$ cat src/rtl/rx_buffer_ctrl_module.sv
// rx_buffer_ctrl_module: byte FIFO between a receive stage and a transmit stage.
// Receive writes are taken on the rising edge of rx_done_sig. A three-state
// transmit FSM pops one byte per handshake with the transmit stage.
// Optional build macro RX_OVERFLOW_CNT_EN adds a saturating dropped-byte
// counter output, ovf_cnt.
module rx_buffer_ctrl_module #(
  parameter int unsigned ADDR_W = 4
) (
  input  logic              sysclk,
  input  logic              rst_n,
  input  logic [7:0]        rx_data,
  input  logic              rx_done_sig,
  output logic              rx_en_sig,
  output logic [7:0]        tx_data,
  output logic              tx_en_sig,
  input  logic              tx_done_sig,
  output logic [ADDR_W:0]   fifo_count,
  output logic              overflow
`ifdef RX_OVERFLOW_CNT_EN
  ,
  output logic [7:0]        ovf_cnt
`endif
);

  localparam int unsigned DEPTH = 2 ** ADDR_W;
  localparam int unsigned CNT_W = ADDR_W + 1;

  typedef enum logic [1:0] {
    IDLE      = 2'd0,
    LOAD      = 2'd1,
    WAIT_DONE = 2'd2
  } state_t;

  state_t              state_q;
  state_t              state_d;
  logic                tx_en_d;
  logic [7:0]          tx_data_d;
  logic                pop;

  logic [7:0]          mem [DEPTH];
  logic [ADDR_W-1:0]   wr_ptr;
  logic [ADDR_W-1:0]   rd_ptr;
  logic                rx_done_q;
  logic                wr_pend;
  logic [7:0]          wr_byte;
  logic                rx_edge;
  logic                full;
  logic                do_wr;
  logic                drop;

  // Write-side decisions: a pop in the same cycle frees a slot for the write.
  always_comb begin
    rx_edge   = rx_done_sig & ~rx_done_q;
    full      = (fifo_count == CNT_W'(DEPTH));
    do_wr     = wr_pend & (~full | pop);
    drop      = wr_pend & full & ~pop;
    rx_en_sig = (fifo_count < CNT_W'(DEPTH));
  end

  // Edge detect, pending write, pointers, occupancy and sticky overflow.
  always_ff @(posedge sysclk or negedge rst_n) begin
    if (!rst_n) begin
      rx_done_q  <= 1'b0;
      wr_pend    <= 1'b0;
      wr_byte    <= 8'h00;
      wr_ptr     <= '0;
      rd_ptr     <= '0;
      fifo_count <= '0;
      overflow   <= 1'b0;
    end else begin
      rx_done_q <= rx_done_sig;
      wr_pend   <= rx_edge;
      if (rx_edge) begin
        wr_byte <= rx_data;
      end
      if (do_wr) begin
        wr_ptr <= wr_ptr + ADDR_W'(1);
      end
      if (pop) begin
        rd_ptr <= rd_ptr + ADDR_W'(1);
      end
      case ({do_wr, pop})
        2'b10:   fifo_count <= fifo_count + CNT_W'(1);
        2'b01:   fifo_count <= fifo_count - CNT_W'(1);
        default: fifo_count <= fifo_count;
      endcase
      if (drop) begin
        overflow <= 1'b1;
      end
    end
  end

  // Storage array; contents are never reset, only the pointers are.
  always_ff @(posedge sysclk) begin
    if (do_wr) begin
      mem[wr_ptr] <= wr_byte;
    end
  end

  // Transmit FSM state and registered transmit outputs.
  always_ff @(posedge sysclk or negedge rst_n) begin
    if (!rst_n) begin
      state_q   <= IDLE;
      tx_en_sig <= 1'b0;
      tx_data   <= 8'h00;
    end else begin
      state_q   <= state_d;
      tx_en_sig <= tx_en_d;
      tx_data   <= tx_data_d;
    end
  end

  // Transmit FSM next-state: pop in LOAD, hold the byte until tx_done_sig.
  always_comb begin
    state_d   = state_q;
    tx_en_d   = tx_en_sig;
    tx_data_d = tx_data;
    pop       = 1'b0;
    case (state_q)
      IDLE: begin
        if (fifo_count != '0) begin
          state_d = LOAD;
        end
      end
      LOAD: begin
        tx_data_d = mem[rd_ptr];
        tx_en_d   = 1'b1;
        pop       = 1'b1;
        state_d   = WAIT_DONE;
      end
      WAIT_DONE: begin
        if (tx_done_sig) begin
          tx_en_d = 1'b0;
          state_d = IDLE;
        end
      end
      default: begin
        tx_en_d = 1'b0;
        state_d = IDLE;
      end
    endcase
  end

`ifdef RX_OVERFLOW_CNT_EN
  // Saturating count of dropped bytes.
  always_ff @(posedge sysclk or negedge rst_n) begin
    if (!rst_n) begin
      ovf_cnt <= 8'h00;
    end else if (drop && (ovf_cnt != 8'hFF)) begin
      ovf_cnt <= ovf_cnt + 8'd1;
    end
  end
`endif

endmodule

$ cat config.mk
export PLATFORM = ihp-sg13g2
export DESIGN_NAME = rx_buffer_ctrl_module
export DESIGN_NICKNAME = d
export VERILOG_FILES = /design/src/rtl/rx_buffer_ctrl_module.sv
export SDC_FILE = /design/constraint.sdc
export NUM_CORES = 1
export LEC_CHECK = 0
export BUFFER_PORTS_ARGS = -buffer_cell sg13g2_buf_4
export CAP_MARGIN = 20
export CELL_PAD_IN_SITES_DETAIL_PLACEMENT = 0
export CELL_PAD_IN_SITES_GLOBAL_PLACEMENT = 1
export CORE_MARGIN = 20
export CORE_UTILIZATION = 50
export CTS_CLUSTER_SIZE = 7
export DETAILED_ROUTE_END_ITERATION = 8
export PLACE_DENSITY = 0.85
export SYNTH_ARGS = -nofsm -noshare
export SYNTH_HDL_FRONTEND = slang
export SYNTH_SLANG_ARGS = --single-unit
$ cat constraint.sdc
create_clock -name sysclk -period 2.15 [get_ports sysclk]
set_input_delay 0.1075 -clock sysclk [delete_from_list [all_inputs] [get_ports sysclk]]
set_output_delay 0.1075 -clock sysclk [all_outputs]
set_load 0.02 [all_outputs]
$ cat ihp-sg13g2_excerpts/config.mk
# Excerpt of ihp-sg13g2/config.mk
# A value set with ?= is a default, which the design's own settings replace.
export DONT_USE_CELLS += \
sg13g2_lgcp_1 \
sg13g2_sighold \
sg13g2_slgcp_1 \
sg13g2_dfrbp_2
export IO_PLACER_V ?= Metal2
export IO_PLACER_H ?= Metal3
export MIN_ROUTING_LAYER    ?= Metal2
export MAX_ROUTING_LAYER    ?= Metal5
$ cat ihp-sg13g2_excerpts/tech.lef
# Excerpt of ihp-sg13g2/lef/sg13g2_tech.lef
LAYER Metal2
  TYPE ROUTING ;
  DIRECTION VERTICAL ;
  PITCH 0.48 ;
  WIDTH 0.20 ;
END Metal2
LAYER Metal3
  TYPE ROUTING ;
  DIRECTION HORIZONTAL ;
  PITCH 0.42 ;
  WIDTH 0.20 ;
END Metal3
LAYER Metal4
  TYPE ROUTING ;
  DIRECTION VERTICAL ;
  PITCH 0.48 ;
  WIDTH 0.20 ;
END Metal4
LAYER Metal5
  TYPE ROUTING ;
  DIRECTION HORIZONTAL ;
  PITCH 0.42 ;
  WIDTH 0.20 ;
END Metal5
# Excerpt of ihp-sg13g2/lef/sg13g2_stdcell.lef
SITE CoreSite
  CLASS CORE ;
  SIZE 0.48 BY 3.78 ;
END CoreSite
$ cat ihp-sg13g2_excerpts/setRC.tcl
# Excerpt of ihp-sg13g2/setRC.tcl
# Resistance in kohm and capacitance in pF, per um of wire. Final timing uses extracted values instead.
set_layer_rc -layer Metal2 -resistance 2.53519E-03 -capacitance 1.69121E-04
set_layer_rc -layer Metal3 -resistance 1.54329E-03 -capacitance 1.82832E-04
set_layer_rc -layer Metal4 -resistance 6.31424E-04 -capacitance 1.66454E-04
set_layer_rc -layer Metal5 -resistance 6.84051E-04 -capacitance 8.57431E-05
set_wire_rc -signal -resistance 2.07259E-03 -capacitance 1.73072E-04
set_wire_rc -clock -resistance 2.48603E-03 -capacitance 1.44812E-04
$ cat ihp-sg13g2_excerpts/cells.lib
/* An excerpt, not the whole library; the values are those that the flow read. It holds, for a
   selection of cell families, the type with the most total area after synthesis (run 1). Some cells
   of the worst setup path after layout (run 1) are included. Delay tables are given for some arcs
   of that path, cut to the rows and columns near its slews and loads. Where several tables fit an
   arc's edges, the slowest sets its delay; tables that set no delay on this path are left out.
   Other cells, attributes and tables are omitted. */
/* ihp-sg13g2/lib/sg13g2_stdcell_typ_1p20V_25C.lib */
library (sg13g2_stdcell_typ_1p20V_25C) {
  delay_model : table_lookup;
  capacitive_load_unit (1,pf);
  leakage_power_unit : "1pW";
  time_unit : "1ns";
  voltage_unit : "1V";
  input_threshold_pct_fall : 50;
  input_threshold_pct_rise : 50;
  nom_temperature : 25;
  nom_voltage : 1.2;
  output_threshold_pct_fall : 50;
  output_threshold_pct_rise : 50;
  slew_lower_threshold_pct_fall : 20;
  slew_lower_threshold_pct_rise : 20;
  slew_upper_threshold_pct_fall : 80;
  slew_upper_threshold_pct_rise : 80;
  operating_conditions (sg13g2_stdcell_typ_1p20V_25C) {
    process : 1;
    temperature : 25;
    voltage : 1.2;
  }
  lu_table_template (TIMING_DELAY_7x7ds1) {
    variable_1 : input_net_transition;
    variable_2 : total_output_net_capacitance;
  }
  cell (sg13g2_a21oi_1) {
    area : 9.072;
    cell_leakage_power : 114.477;
    pin (Y) {
      direction : "output";
      function : "!((A1*A2)+B1)";
      max_capacitance : 0.3;
    }
    pin (A1) {
      direction : "input";
      capacitance : 0.00301392;
      rise_capacitance : 0.00298592;
      fall_capacitance : 0.00304192;
    }
    pin (A2) {
      direction : "input";
      capacitance : 0.00304949;
      rise_capacitance : 0.00309582;
      fall_capacitance : 0.00300316;
    }
    pin (B1) {
      direction : "input";
      capacitance : 0.00287829;
      rise_capacitance : 0.0029488;
      fall_capacitance : 0.00280779;
    }
  }
  cell (sg13g2_and2_1) {
    area : 9.072;
    pin (X) {
      direction : "output";
      function : "(A*B)";
      max_capacitance : 0.3;
      timing () {
        related_pin : "A";
        timing_sense : positive_unate;
        timing_type : combinational;
        cell_fall (TIMING_DELAY_7x7ds1) {
          index_1 ("0.174, 0.3294");
          index_2 ("0.001, 0.0234");
          values ( \
            "0.110853, 0.169767", \
            "0.140165, 0.202738" \
          );
        }
      }
    }
    pin (A) {
      direction : "input";
      capacitance : 0.00254256;
      rise_capacitance : 0.00254437;
      fall_capacitance : 0.00254074;
    }
    pin (B) {
      direction : "input";
      capacitance : 0.00253612;
      rise_capacitance : 0.0025895;
      fall_capacitance : 0.00248274;
    }
  }
  cell (sg13g2_buf_8) {
    area : 23.5872;
    cell_leakage_power : 692.69;
    pin (X) {
      direction : "output";
      function : "A";
      max_capacitance : 2.4;
    }
    pin (A) {
      direction : "input";
      capacitance : 0.00856578;
      rise_capacitance : 0.00870885;
      fall_capacitance : 0.00842272;
    }
  }
  cell (sg13g2_dfrbpq_1) {
    area : 48.9888;
    cell_leakage_power : 510.516;
    pin (Q) {
      direction : "output";
      function : "IQ";
      max_capacitance : 0.3;
      timing () {
        related_pin : "CLK";
        timing_sense : non_unate;
        timing_type : rising_edge;
        cell_fall (TIMING_DELAY_7x7ds1) {
          index_1 ("0.0186, 0.0966, 0.174");
          index_2 ("0.001, 0.0234, 0.039");
          values ( \
            "0.154285, 0.209118, 0.243731", \
            "0.191894, 0.246853, 0.281603", \
            "0.217177, 0.272107, 0.306819" \
          );
        }
      }
    }
    pin (CLK) {
      direction : "input";
      capacitance : 0.00276968;
      rise_capacitance : 0.00296935;
      fall_capacitance : 0.00253673;
    }
    pin (D) {
      direction : "input";
      capacitance : 0.00141962;
      rise_capacitance : 0.00140953;
      fall_capacitance : 0.00142972;
    }
    pin (RESET_B) {
      direction : "input";
      capacitance : 0.00508666;
      rise_capacitance : 0.00509659;
      fall_capacitance : 0.00507838;
    }
    ff (IQ,IQN) {
      clear : "RESET_B'";
      clocked_on : "CLK";
      next_state : "D";
    }
  }
  cell (sg13g2_mux2_1) {
    area : 18.144;
    cell_leakage_power : 246.339;
    pin (X) {
      direction : "output";
      function : "(!S*A0)+(S*A1)";
      max_capacitance : 0.3;
      timing () {
        related_pin : "S";
        timing_sense : negative_unate;
        timing_type : combinational;
        when : "(A0 * !A1)";
        cell_fall (TIMING_DELAY_7x7ds1) {
          index_1 ("0.3294, 0.6408, 1.263");
          index_2 ("0.001, 0.0234");
          values ( \
            "0.223782, 0.289763", \
            "0.268417, 0.334422", \
            "0.330238, 0.396961" \
          );
        }
      }
    }
    pin (A0) {
      direction : "input";
      capacitance : 0.00278055;
      rise_capacitance : 0.00282301;
      fall_capacitance : 0.00273808;
    }
    pin (A1) {
      direction : "input";
      capacitance : 0.00288461;
      rise_capacitance : 0.0029269;
      fall_capacitance : 0.00284232;
    }
    pin (S) {
      direction : "input";
      capacitance : 0.00505031;
      rise_capacitance : 0.00509659;
      fall_capacitance : 0.00500403;
    }
  }
  cell (sg13g2_nand2_1) {
    area : 7.2576;
    cell_leakage_power : 81.2456;
    pin (Y) {
      direction : "output";
      function : "!(A*B)";
      max_capacitance : 0.3;
      timing () {
        related_pin : "A";
        timing_sense : negative_unate;
        timing_type : combinational;
        cell_rise (TIMING_DELAY_7x7ds1) {
          index_1 ("0.0186, 0.0966, 0.174");
          index_2 ("0.0648, 0.108, 0.18");
          values ( \
            "0.20142, 0.320847, 0.520133", \
            "0.246105, 0.365471, 0.565524", \
            "0.287968, 0.407899, 0.606988" \
          );
        }
      }
    }
    pin (A) {
      direction : "input";
      capacitance : 0.00288593;
      rise_capacitance : 0.00292764;
      fall_capacitance : 0.00284422;
    }
    pin (B) {
      direction : "input";
      capacitance : 0.00297812;
      rise_capacitance : 0.00309603;
      fall_capacitance : 0.0028602;
    }
  }
  cell (sg13g2_nand3_1) {
    area : 9.072;
    pin (Y) {
      direction : "output";
      function : "!(A*B*C)";
      max_capacitance : 0.3;
      timing () {
        related_pin : "C";
        timing_sense : negative_unate;
        timing_type : combinational;
        cell_fall (TIMING_DELAY_7x7ds1) {
          index_1 ("0.174, 0.3294");
          index_2 ("0.001, 0.0234, 0.039");
          values ( \
            "0.099889, 0.250183, 0.344842", \
            "0.123249, 0.295429, 0.395541" \
          );
        }
      }
    }
    pin (A) {
      direction : "input";
      capacitance : 0.00287977;
      rise_capacitance : 0.00291574;
      fall_capacitance : 0.0028438;
    }
    pin (B) {
      direction : "input";
      capacitance : 0.00300949;
      rise_capacitance : 0.00311491;
      fall_capacitance : 0.00290407;
    }
    pin (C) {
      direction : "input";
      capacitance : 0.00297917;
      rise_capacitance : 0.00310025;
      fall_capacitance : 0.00285809;
    }
  }
  cell (sg13g2_nor4_2) {
    area : 21.7728;
    pin (Y) {
      direction : "output";
      function : "!(A+B+C+D)";
      max_capacitance : 0.6;
      timing () {
        related_pin : "A";
        timing_sense : negative_unate;
        timing_type : combinational;
        cell_rise (TIMING_DELAY_7x7ds1) {
          index_1 ("0.0966, 0.174");
          index_2 ("0.001, 0.0468, 0.078");
          values ( \
            "0.13666, 0.41212, 0.597162", \
            "0.153314, 0.431654, 0.616906" \
          );
        }
      }
    }
    pin (A) {
      direction : "input";
      capacitance : 0.00575888;
      rise_capacitance : 0.00569235;
      fall_capacitance : 0.0058254;
    }
    pin (B) {
      direction : "input";
      capacitance : 0.00571716;
      rise_capacitance : 0.00569981;
      fall_capacitance : 0.0057345;
    }
    pin (C) {
      direction : "input";
      capacitance : 0.00567206;
      rise_capacitance : 0.00570015;
      fall_capacitance : 0.00564397;
    }
    pin (D) {
      direction : "input";
      capacitance : 0.00553397;
      rise_capacitance : 0.00571868;
      fall_capacitance : 0.00534926;
    }
  }
}
Cells and area after synthesis (run 1), for the excerpt's cell types --
Cells by type:
- dfrbpq_1 | number 163, area 7985.2 sq um
- mux2_1 | number 168, area 3048.2 sq um
- buf_8 | number 18, area 424.6 sq um
- nand2_1 | number 31, area 225.0 sq um
- a21oi_1 | number 16, area 145.2 sq um
- nand3_1 | number 14, area 127.0 sq um
- and2_1 | number 6, area 54.4 sq um
- nor4_2 | number 1, area 21.8 sq um
- types not in the excerpt (23) | number 149, area 1944.9 sq um
- all cells | number 566, area 13976.2 sq um

Slew, load and delay along the final worst setup path (run 1) --
Extracted parasitics: loads include the wires, and delays are computed at the effective capacitance, not at the whole load.
Start of the path: path type register -> register, launch clock arrival 0.3708 ns
Arc by arc:
- dfrbpq_1 | arc CLK -> Q, edge in and out rise -> fall, wire delay to the input 0.0000 ns, slew at the input 0.0254 ns, load 0.0337 pF, arc delay 0.2352 ns, output arrival 0.6060 ns
- nor4_2 | arc A -> Y, edge in and out fall -> rise, wire delay to the input 0.0002 ns, slew at the input 0.1086 ns, load 0.0199 pF, arc delay 0.2528 ns, output arrival 0.8590 ns
- nand3_1 | arc C -> Y, edge in and out rise -> fall, wire delay to the input 0.0002 ns, slew at the input 0.2235 ns, load 0.0316 pF, arc delay 0.3145 ns, output arrival 1.1737 ns
- and2_1 | arc A -> X, edge in and out fall -> fall, wire delay to the input 0.0008 ns, slew at the input 0.2831 ns, load 0.0164 pF, arc delay 0.1738 ns, output arrival 1.3483 ns
- nand2_1 | arc A -> Y, edge in and out fall -> rise, wire delay to the input 0.0001 ns, slew at the input 0.0652 ns, load 0.1014 pF, arc delay 0.3262 ns, output arrival 1.6746 ns
- mux2_1 | arc S -> X, edge in and out rise -> fall, wire delay to the input 0.0060 ns, slew at the input 0.4167 ns, load 0.0070 pF, arc delay 0.2539 ns, output arrival 1.9345 ns
At the end point: arrival time 1.9346 ns, required time 2.3989 ns, path slack 0.4643 ns

==> impl_metrics.csv, run 1 <==
group,metric,value,unit
clock_tree,htree_levels,5,
setup_path,rr_worst_depth,5,
pwr,p_switching,2.78,mW
synthesis,synth.most_common_cell,"mux2_1",
timing,hold_ws,0.209,ns
synthesis,synth_cell_types,31,
placement,io_buffers,27,
final_layout,fill_cells,1260,
synthesis,yosysTopAreaCellShare,57.1,%
final_layout,layout-drive-gt1-share,10.7,%
timing,min_period,1.69,ns
global_route,grt_overflow,0,
synthesis,synth.largest_area_cell,"dfrbpq_1",
global_route,antenna_found_initial,0,
synthesis,seq_area_frac_synth,57.1,%
floorplan,coreArea,27100,sq um
floorplan,die-width,207,microns
global_route,grt_usage,7.80,%
drt,firstDrtPassIters,4,
placement,placedCellCount,710,
synthesis,ys_warn_count,1,
clock_tree,cts_resized,0,
setup_path,end_kind,"register",
worst_hold_path,min_path_type,"in2reg",
timing,period_share,78.4,%
setup_path,timing.rr.end,"mem[0][6]$_DFFE_PP_",
synthesis,syn_area_per_cell,24.7,sq um
setup_path,crit_path_start,"fifo_count[0]$_DFFE_PN0P_",
timing,worstMarginPinSlew,0.570,ns
drt,vias_per_cell,6.10,
placement,globalplace.congestion,0.473,
timing,drv_fanout,1,
pwr,power_frac_seq,51.1,%
floorplan,start_util,51.6,%
timing,drv_slew,0,
run_status,status,"finished with violations",
timing,rsz0062_at_grt,"no",
clock_tree,insertion_delay,0.37,ns
placement,dp_hpwl,17100,microns
setup_path,worst_ep_required_time,2.40,ns
setup_path,rrSetupSlack,0.46,ns
final_layout,antenna_cells,0,
pwr,combPwrFrac,23.3,%
timing,hold_viol,0,
setup_path,start_kind,"register",
drt,wl,24100,microns
clock_tree,cts_root_buffer,"buf_8",
timing,finalClockSkew,0.00768,ns
global_route,grt_first_pass_wirelength,36700,microns
timing,tns,0,ns
drt,drc,0,
pwr,p_per_area,759,nW/um^2
synthesis,yosys-top-cells-area,"dfrbpq_1 57%, mux2_1 22%, mux4_1 4.9%, buf_8 3.0%, nand2_1 1.6%",
pwr,p_sw_share,22.1,%
pwr,clkPwrFrac,25.6,%
clock_tree,cts_tree,"done",
drt,antenna_left,0,
setup_path,r2r-start,"fifo_count[0]$_DFFE_PN0P_",
setup_path,worstSetupPathType,"reg2reg",
global_route,first_global_vias,4994,
synthesis,synth_commonest_cells,"168 x mux2_1, 163 x dfrbpq_1, 31 x nand2_1, 27 x buf_1, 21 x nand2b_1",
run,maxCapViolCount,0,
floorplan,nWellTaps,0,
pwr,power,12.6,mW
pwr,p_int,9.80,mW
synthesis,synthCells,566,
clock_tree,clk_pin_slew,0.03,ns
clock_tree,numCtsBuffers,49,
final_layout,area_delta_synth_final,18.6,%
drt,drt_iter0_markers,149,
synthesis,synth_area,14000,sq um
global_route,grt_max_degree,17,
setup_path,cp.arrival,1.93,ns
final_layout,finalNetCount,784,
pwr,ir_worst_vdd,8460,uV
timing,timing.fmax,593,MHz
final_layout,fin_util,61.2,%
clock_tree,cts_post_setup_buffers_inserted,0,
synthesis,ys_seq_elements,163,
drt,vias,4717,
setup_path,path_max_fanout,8,
clock_tree,cts_buffer_depth,3,
floorplan,num_rows,43,
floorplan,die_height,207,microns
timing,slew_headroom,77.3,%
clock_tree,numClockSinks,163,
final_layout,layout.cells.non_filler,773,
run_status,violations,"max-fanout violations",
floorplan,io_pins,28,
floorplan,die_area,42900,sq um
pwr,leakagePower,787,nW
setup_path,cp-endpoint,"mem[0][6]$_DFFE_PP_",
timing,setup_viol,0,
drt,wl_per_cell,31.2,microns
synthesis,synth_ff_type,"dfrbpq_1",
==> state kept, by name, summed over array words and instances, names as in the netlist <==
register and cells:
fifo_count 5, mem 128, overflow 1, rd_ptr 4, rx_done_q 1, state_q 2, tx_data 8, tx_en_sig 1
wr_byte 8, wr_pend 1, wr_ptr 4
==> worst max-delay path: stages, from the launching register on <==
cell	delay (ns)
dfrbpq_1	0.24
nor4_2	0.25
nand3_1	0.31
and2_1	0.17
nand2_1	0.33
mux2_1	0.25
==> cell type report <==
type / count / area, sq um / area share [%]
Sequential cell: 163 / 7990 / 48.2
Multi-Input combinational cell: 343 / 5220 / 31.5
Clock buffer: 49 / 1500 / 9.07
Tie cell: 128 / 929 / 5.60
Timing Repair Buffer: 85 / 913 / 5.50
Clock inverter: 3 / 16.3 / 0.0985
Inverter: 2 / 10.9 / 0.0657
==> placed cells by master, fill, tap and decap left out, types with 9 or more instances in the layout <==
| cell type | Yosys | routed |
|---|---|---|
| a21oi_1 | 16 | 16 |
| xnor2_1 | 10 | 10 |
| buf_4 | 4 | 27 |
| buf_16 | 0 | 16 |
| o21ai_1 | 11 | 11 |
| nand2b_1 | 21 | 21 |
| nand2_1 | 31 | 31 |
| mux4_1 | 18 | 18 |
| nor2_1 | 10 | 10 |
| nor2b_1 | 9 | 9 |
| nand3_1 | 14 | 14 |
| mux2_1 | 168 | 168 |
| dlygate4sd3_1 | 0 | 11 |
| tiehi | 1 | 128 |
| dfrbpq_1 | 163 | 163 |
| buf_8 | 18 | 33 |
| buf_1 | 27 | 47 |
==> per-stage QoR <==
| step | setup WS [ns] | cell area, sq um |
|---|---|---|
| after global placement | 0.567 | 14900 |
| after floorplan | 0.867 | 14900 |
| final | 0.464 | 16600 |
| after CTS | 0.466 | 16600 |
| after detailed placement | 0.474 | 14900 |
| after global routing | 0.371 | 16600 |
==> cell families (layout without fill, tap and decap cells) <==
| group | Yosys count | count (layout) | synth area share (%) |
|---|---|---|---|
| buf+inv | 59 | 139 | 5.45 |
| compound gates | 31 | 31 | 2.08 |
| simple gates | 113 | 113 | 7.22 |
| flops | 163 | 163 | 57.1 |
| other cells | 1 | 128 | 0.0519 |
| mux | 186 | 186 | 26.7 |
| xor+xnor | 13 | 13 | 1.35 |
==> power by group through the flow <==
stage	clock (mW)	sequential [mW]	combinational, mW
after CTS	3.23	6.44	2.95
after global placement	0	6.42	2.87
after detailed placement	0	6.47	2.90
final	3.22	6.43	2.93
after floorplan	0	6.28	2.32
after global routing	3.36	6.54	3.17
==> repair_timing <==
| item | 4_1_cts | 5_1_grt |
|---|---|---|
| endpoints found under the setup margin | 0 | 0 |
| hold buffers | 11 | 0 |
| hold endpoints to repair | 15 | 0 |
==> worst min-delay path by stage <==
| stage | slack, ns | start | depth (start not counted) | to |
|---|---|---|---|---|
| after floorplan | 0.14 | rx_done_sig | 0 | rx_done_q$_DFF_PN0_ |
| after global placement | 0.20 | rx_done_sig | 1 | rx_done_q$_DFF_PN0_ |
| after detailed placement | 0.20 | rx_done_sig | 1 | rx_done_q$_DFF_PN0_ |
| after CTS | 0.20 | rx_done_sig | 2 | rx_done_q$_DFF_PN0_ |
| after global routing | 0.20 | rx_done_sig | 2 | rx_done_q$_DFF_PN0_ |
| final | 0.21 | rx_done_sig | 2 | rx_done_q$_DFF_PN0_ |
==> layer usage <==
metal	share of wire, %	track usage (%)	wire, microns	vias to the layer above
Metal1	-	-	-	2434
Metal2	54	19.5	12900	2225
Metal3	45	12.5	10900	58
Metal4	1.3	0	313	0
Metal5	0	0	0	-
Power figures use the tool's default switching activity.
==> run 2, diff against run 1 <==
clock period = 1.7 ns   (was 2.15 ns; I/O delays follow)
==> run 2 against run 1 <==
Final area rose by 0.93%. Non-clock buffer count is 10 higher. Power grew 26%. First-iteration DRC count rose by 41%. Worst hold slack got worse by 0.020 ns. Clock power up 25%. Count of clock-buffer cells in the layout stayed put. The run still ends with max-fanout violations unresolved. Critical path type unchanged. Maximum frequency is 6.4% higher. Global-route usage is 0.18 points lower. Utilization up 0.57 points. Worst setup slack got worse by 0.35 ns.
==> impl_metrics.csv, run 2 (synthesized netlist as in run 1, its figures left out) <==
group,metric,value,unit
drt,vias,4651,
setup_path,end_kind,"register",
worst_hold_path,min_path_type,"in2reg",
run_status,status,"finished with violations",
clock_tree,htree_levels,5,
timing,worst_slack,0.115,ns
floorplan,die_height,207,microns
clock_tree,numClockSinks,163,
global_route,grt_usage,7.62,%
drt,drt_iter0_markers,210,
drt,antenna_left,0,
clock_tree,cts_buffer_depth,3,
timing,hold_viol,0,
setup_path,r2r-start,"fifo_count[2]$_DFFE_PN0P_",
placement,dp_hpwl,17300,microns
setup_path,path_max_fanout,8,
pwr,p_per_area,950,nW/um^2
setup_path,crit_chain,"nor4_2 -> nand3_1 -> buf_1 -> and2_1 -> nand2_1 -> mux2_1",
clock_tree,cts_post_setup_buffers_inserted,0,
setup_path,cp.arrival,1.83,ns
final_layout,regMostFlops,"mem",
timing,rsz0062_at_grt,"no",
timing,tns,0,ns
placement,io_buffers,27,
final_layout,layout_commonest_cell,"mux2_1",
drt,wl,23700,microns
pwr,ir_worst_vdd,8270,uV
global_route,antenna_found_initial,0,
clock_tree,cts_root_buffer,"buf_8",
drt,vias_per_cell,5.94,
drt,wl_per_cell,30.2,microns
final_layout,layout-drive-gt1-share,12.3,%
timing,finalClockSkew,0.00518,ns
global_route,grt_overflow,0,
pwr,leakagePower,779,nW
floorplan,die-width,207,microns
final_layout,fin_util,61.8,%
worst_hold_path,hold_start,"rx_done_sig",
timing,min_period,1.58,ns
timing,timing.fmax,631,MHz
drt,drc,0,
floorplan,die_area,42900,sq um
setup_path,worstSetupPathType,"reg2reg",
run_status,violations,"max-fanout violations",
placement,pre_cts_ws,0.129,ns
floorplan,num_rows,43,
floorplan,start_util,51.6,%
global_route,first_global_vias,5162,
clock_tree,cts_tree,"done",
clock_tree,numCtsBuffers,49,
clock_tree,clk_pin_slew,0.03,ns
floorplan,nWellTaps,0,
final_layout,largest_register_ffs,128,
timing,setup_viol,0,
final_layout,area_delta_synth_final,19.7,%
global_route,grt_max_degree,17,
final_layout,antenna_cells,0,
final_layout,top_regs,"mem x128, tx_data x8, wr_byte x8",
drt,firstDrtPassIters,4,
clock_tree,insertion_delay,0.37,ns
timing,period_share,93.2,%
final_layout,final_cell_mix,"168 x mux2_1, 163 x dfrbpq_1, 128 x tiehi",
setup_path,start_kind,"register",
floorplan,coreArea,27100,sq um
placement,globalplace.congestion,0.472,
timing,slew_headroom,80.4,%
setup_path,slowest_delay,0.28,ns
setup_path,crit_path_start,"fifo_count[2]$_DFFE_PN0P_",
timing,worstMarginPinSlew,0.493,ns
timing,drv_slew,0,
setup_path,worst_ep_required_time,1.95,ns
run,maxCapViolCount,0,
global_route,grt_first_pass_wirelength,36200,microns
timing,drv_fanout,1,
setup_path,slowest_stage,"nand2_1",
floorplan,io_pins,28,
final_layout,finalNetCount,794,
## run 2: cell types whose count changed in the layout (fill, tap and decap cells not counted)
cell / change
buf_2: +9
buf_1: -3
buf_8: +4
## run 2: worst max-delay path, delay by kind of cell, from the launching register on
family / cells / cell delay, ns
and+or+nand+nor: 4 / 0.82
DFF: 1 / 0.23
buffers and inverters: 1 / 0.16
muxes: 1 / 0.24
## run 2: cell type report
| cell class | instances | area, sq um |
|---|---|---|
| fill | 1259 | 10300 |
| sequential | 163 | 7990 |
| multi-input combinational | 343 | 5220 |
| clock buffer | 49 | 1500 |
| timing repair buffer | 95 | 1070 |
| tie | 128 | 929 |
| clock inverter | 3 | 16.3 |
| inverter | 2 | 10.9 |
## run 2: per-layer routing
| metal | part of all wire (%) | vias up | global-route usage (%) | routed length (microns) |
|---|---|---|---|---|
| Metal4 | 3.4 | 2 | 0.199 | 813 |
| Metal5 | 0.18 | - | 0 | 43 |
| Metal1 | - | 2441 | - | - |
| Metal2 | 52 | 2123 | 18.7 | 12300 |
| Metal3 | 44 | 85 | 12.3 | 10500 |
## run 2: worst paths after layout
path                                     endpoint  slack, ns  depth (start not counted)
min in group asynchronous  wr_byte[6]$_DFFE_PN0P_       0.32                          2
min reg2reg                  overflow$_DFFE_PN0P_       0.28                          1
max reg2reg                   mem[5][3]$_DFFE_PP_       0.12                          6
min                           rx_done_q$_DFF_PN0_       0.19                          2
max                           mem[5][3]$_DFFE_PP_       0.12                          6
max in group asynchronous   rd_ptr[0]$_DFFE_PN0P_       0.87                          4
## run 2: through the flow
step / cells / power (mW) / hold WS [ns] / instance area (sq um)
after floorplan: 693 / 10.9 / 0.117 / 14900
after global placement: 720 / 11.8 / 0.180 / 15000
after detailed placement: 720 / 11.9 / 0.182 / 15000
after CTS: 783 / 16.0 / 0.171 / 16700
after global routing: 783 / 16.6 / 0.161 / 16700
final: 783 / 15.9 / 0.188 / 16700
## run 2: what timing repair did
| action | 4_1_cts | 5_1_grt |
|---|---|---|
| hold buffers | 11 | 0 |
| gates resized for setup | 0 | 0 |
| endpoints found under the hold margin | 16 | 0 |
## run 2: power breakdown
part,internal (mW),switching [mW]
sequential,7.43,0.702
combinational,2.21,1.52
clock,2.79,1.24
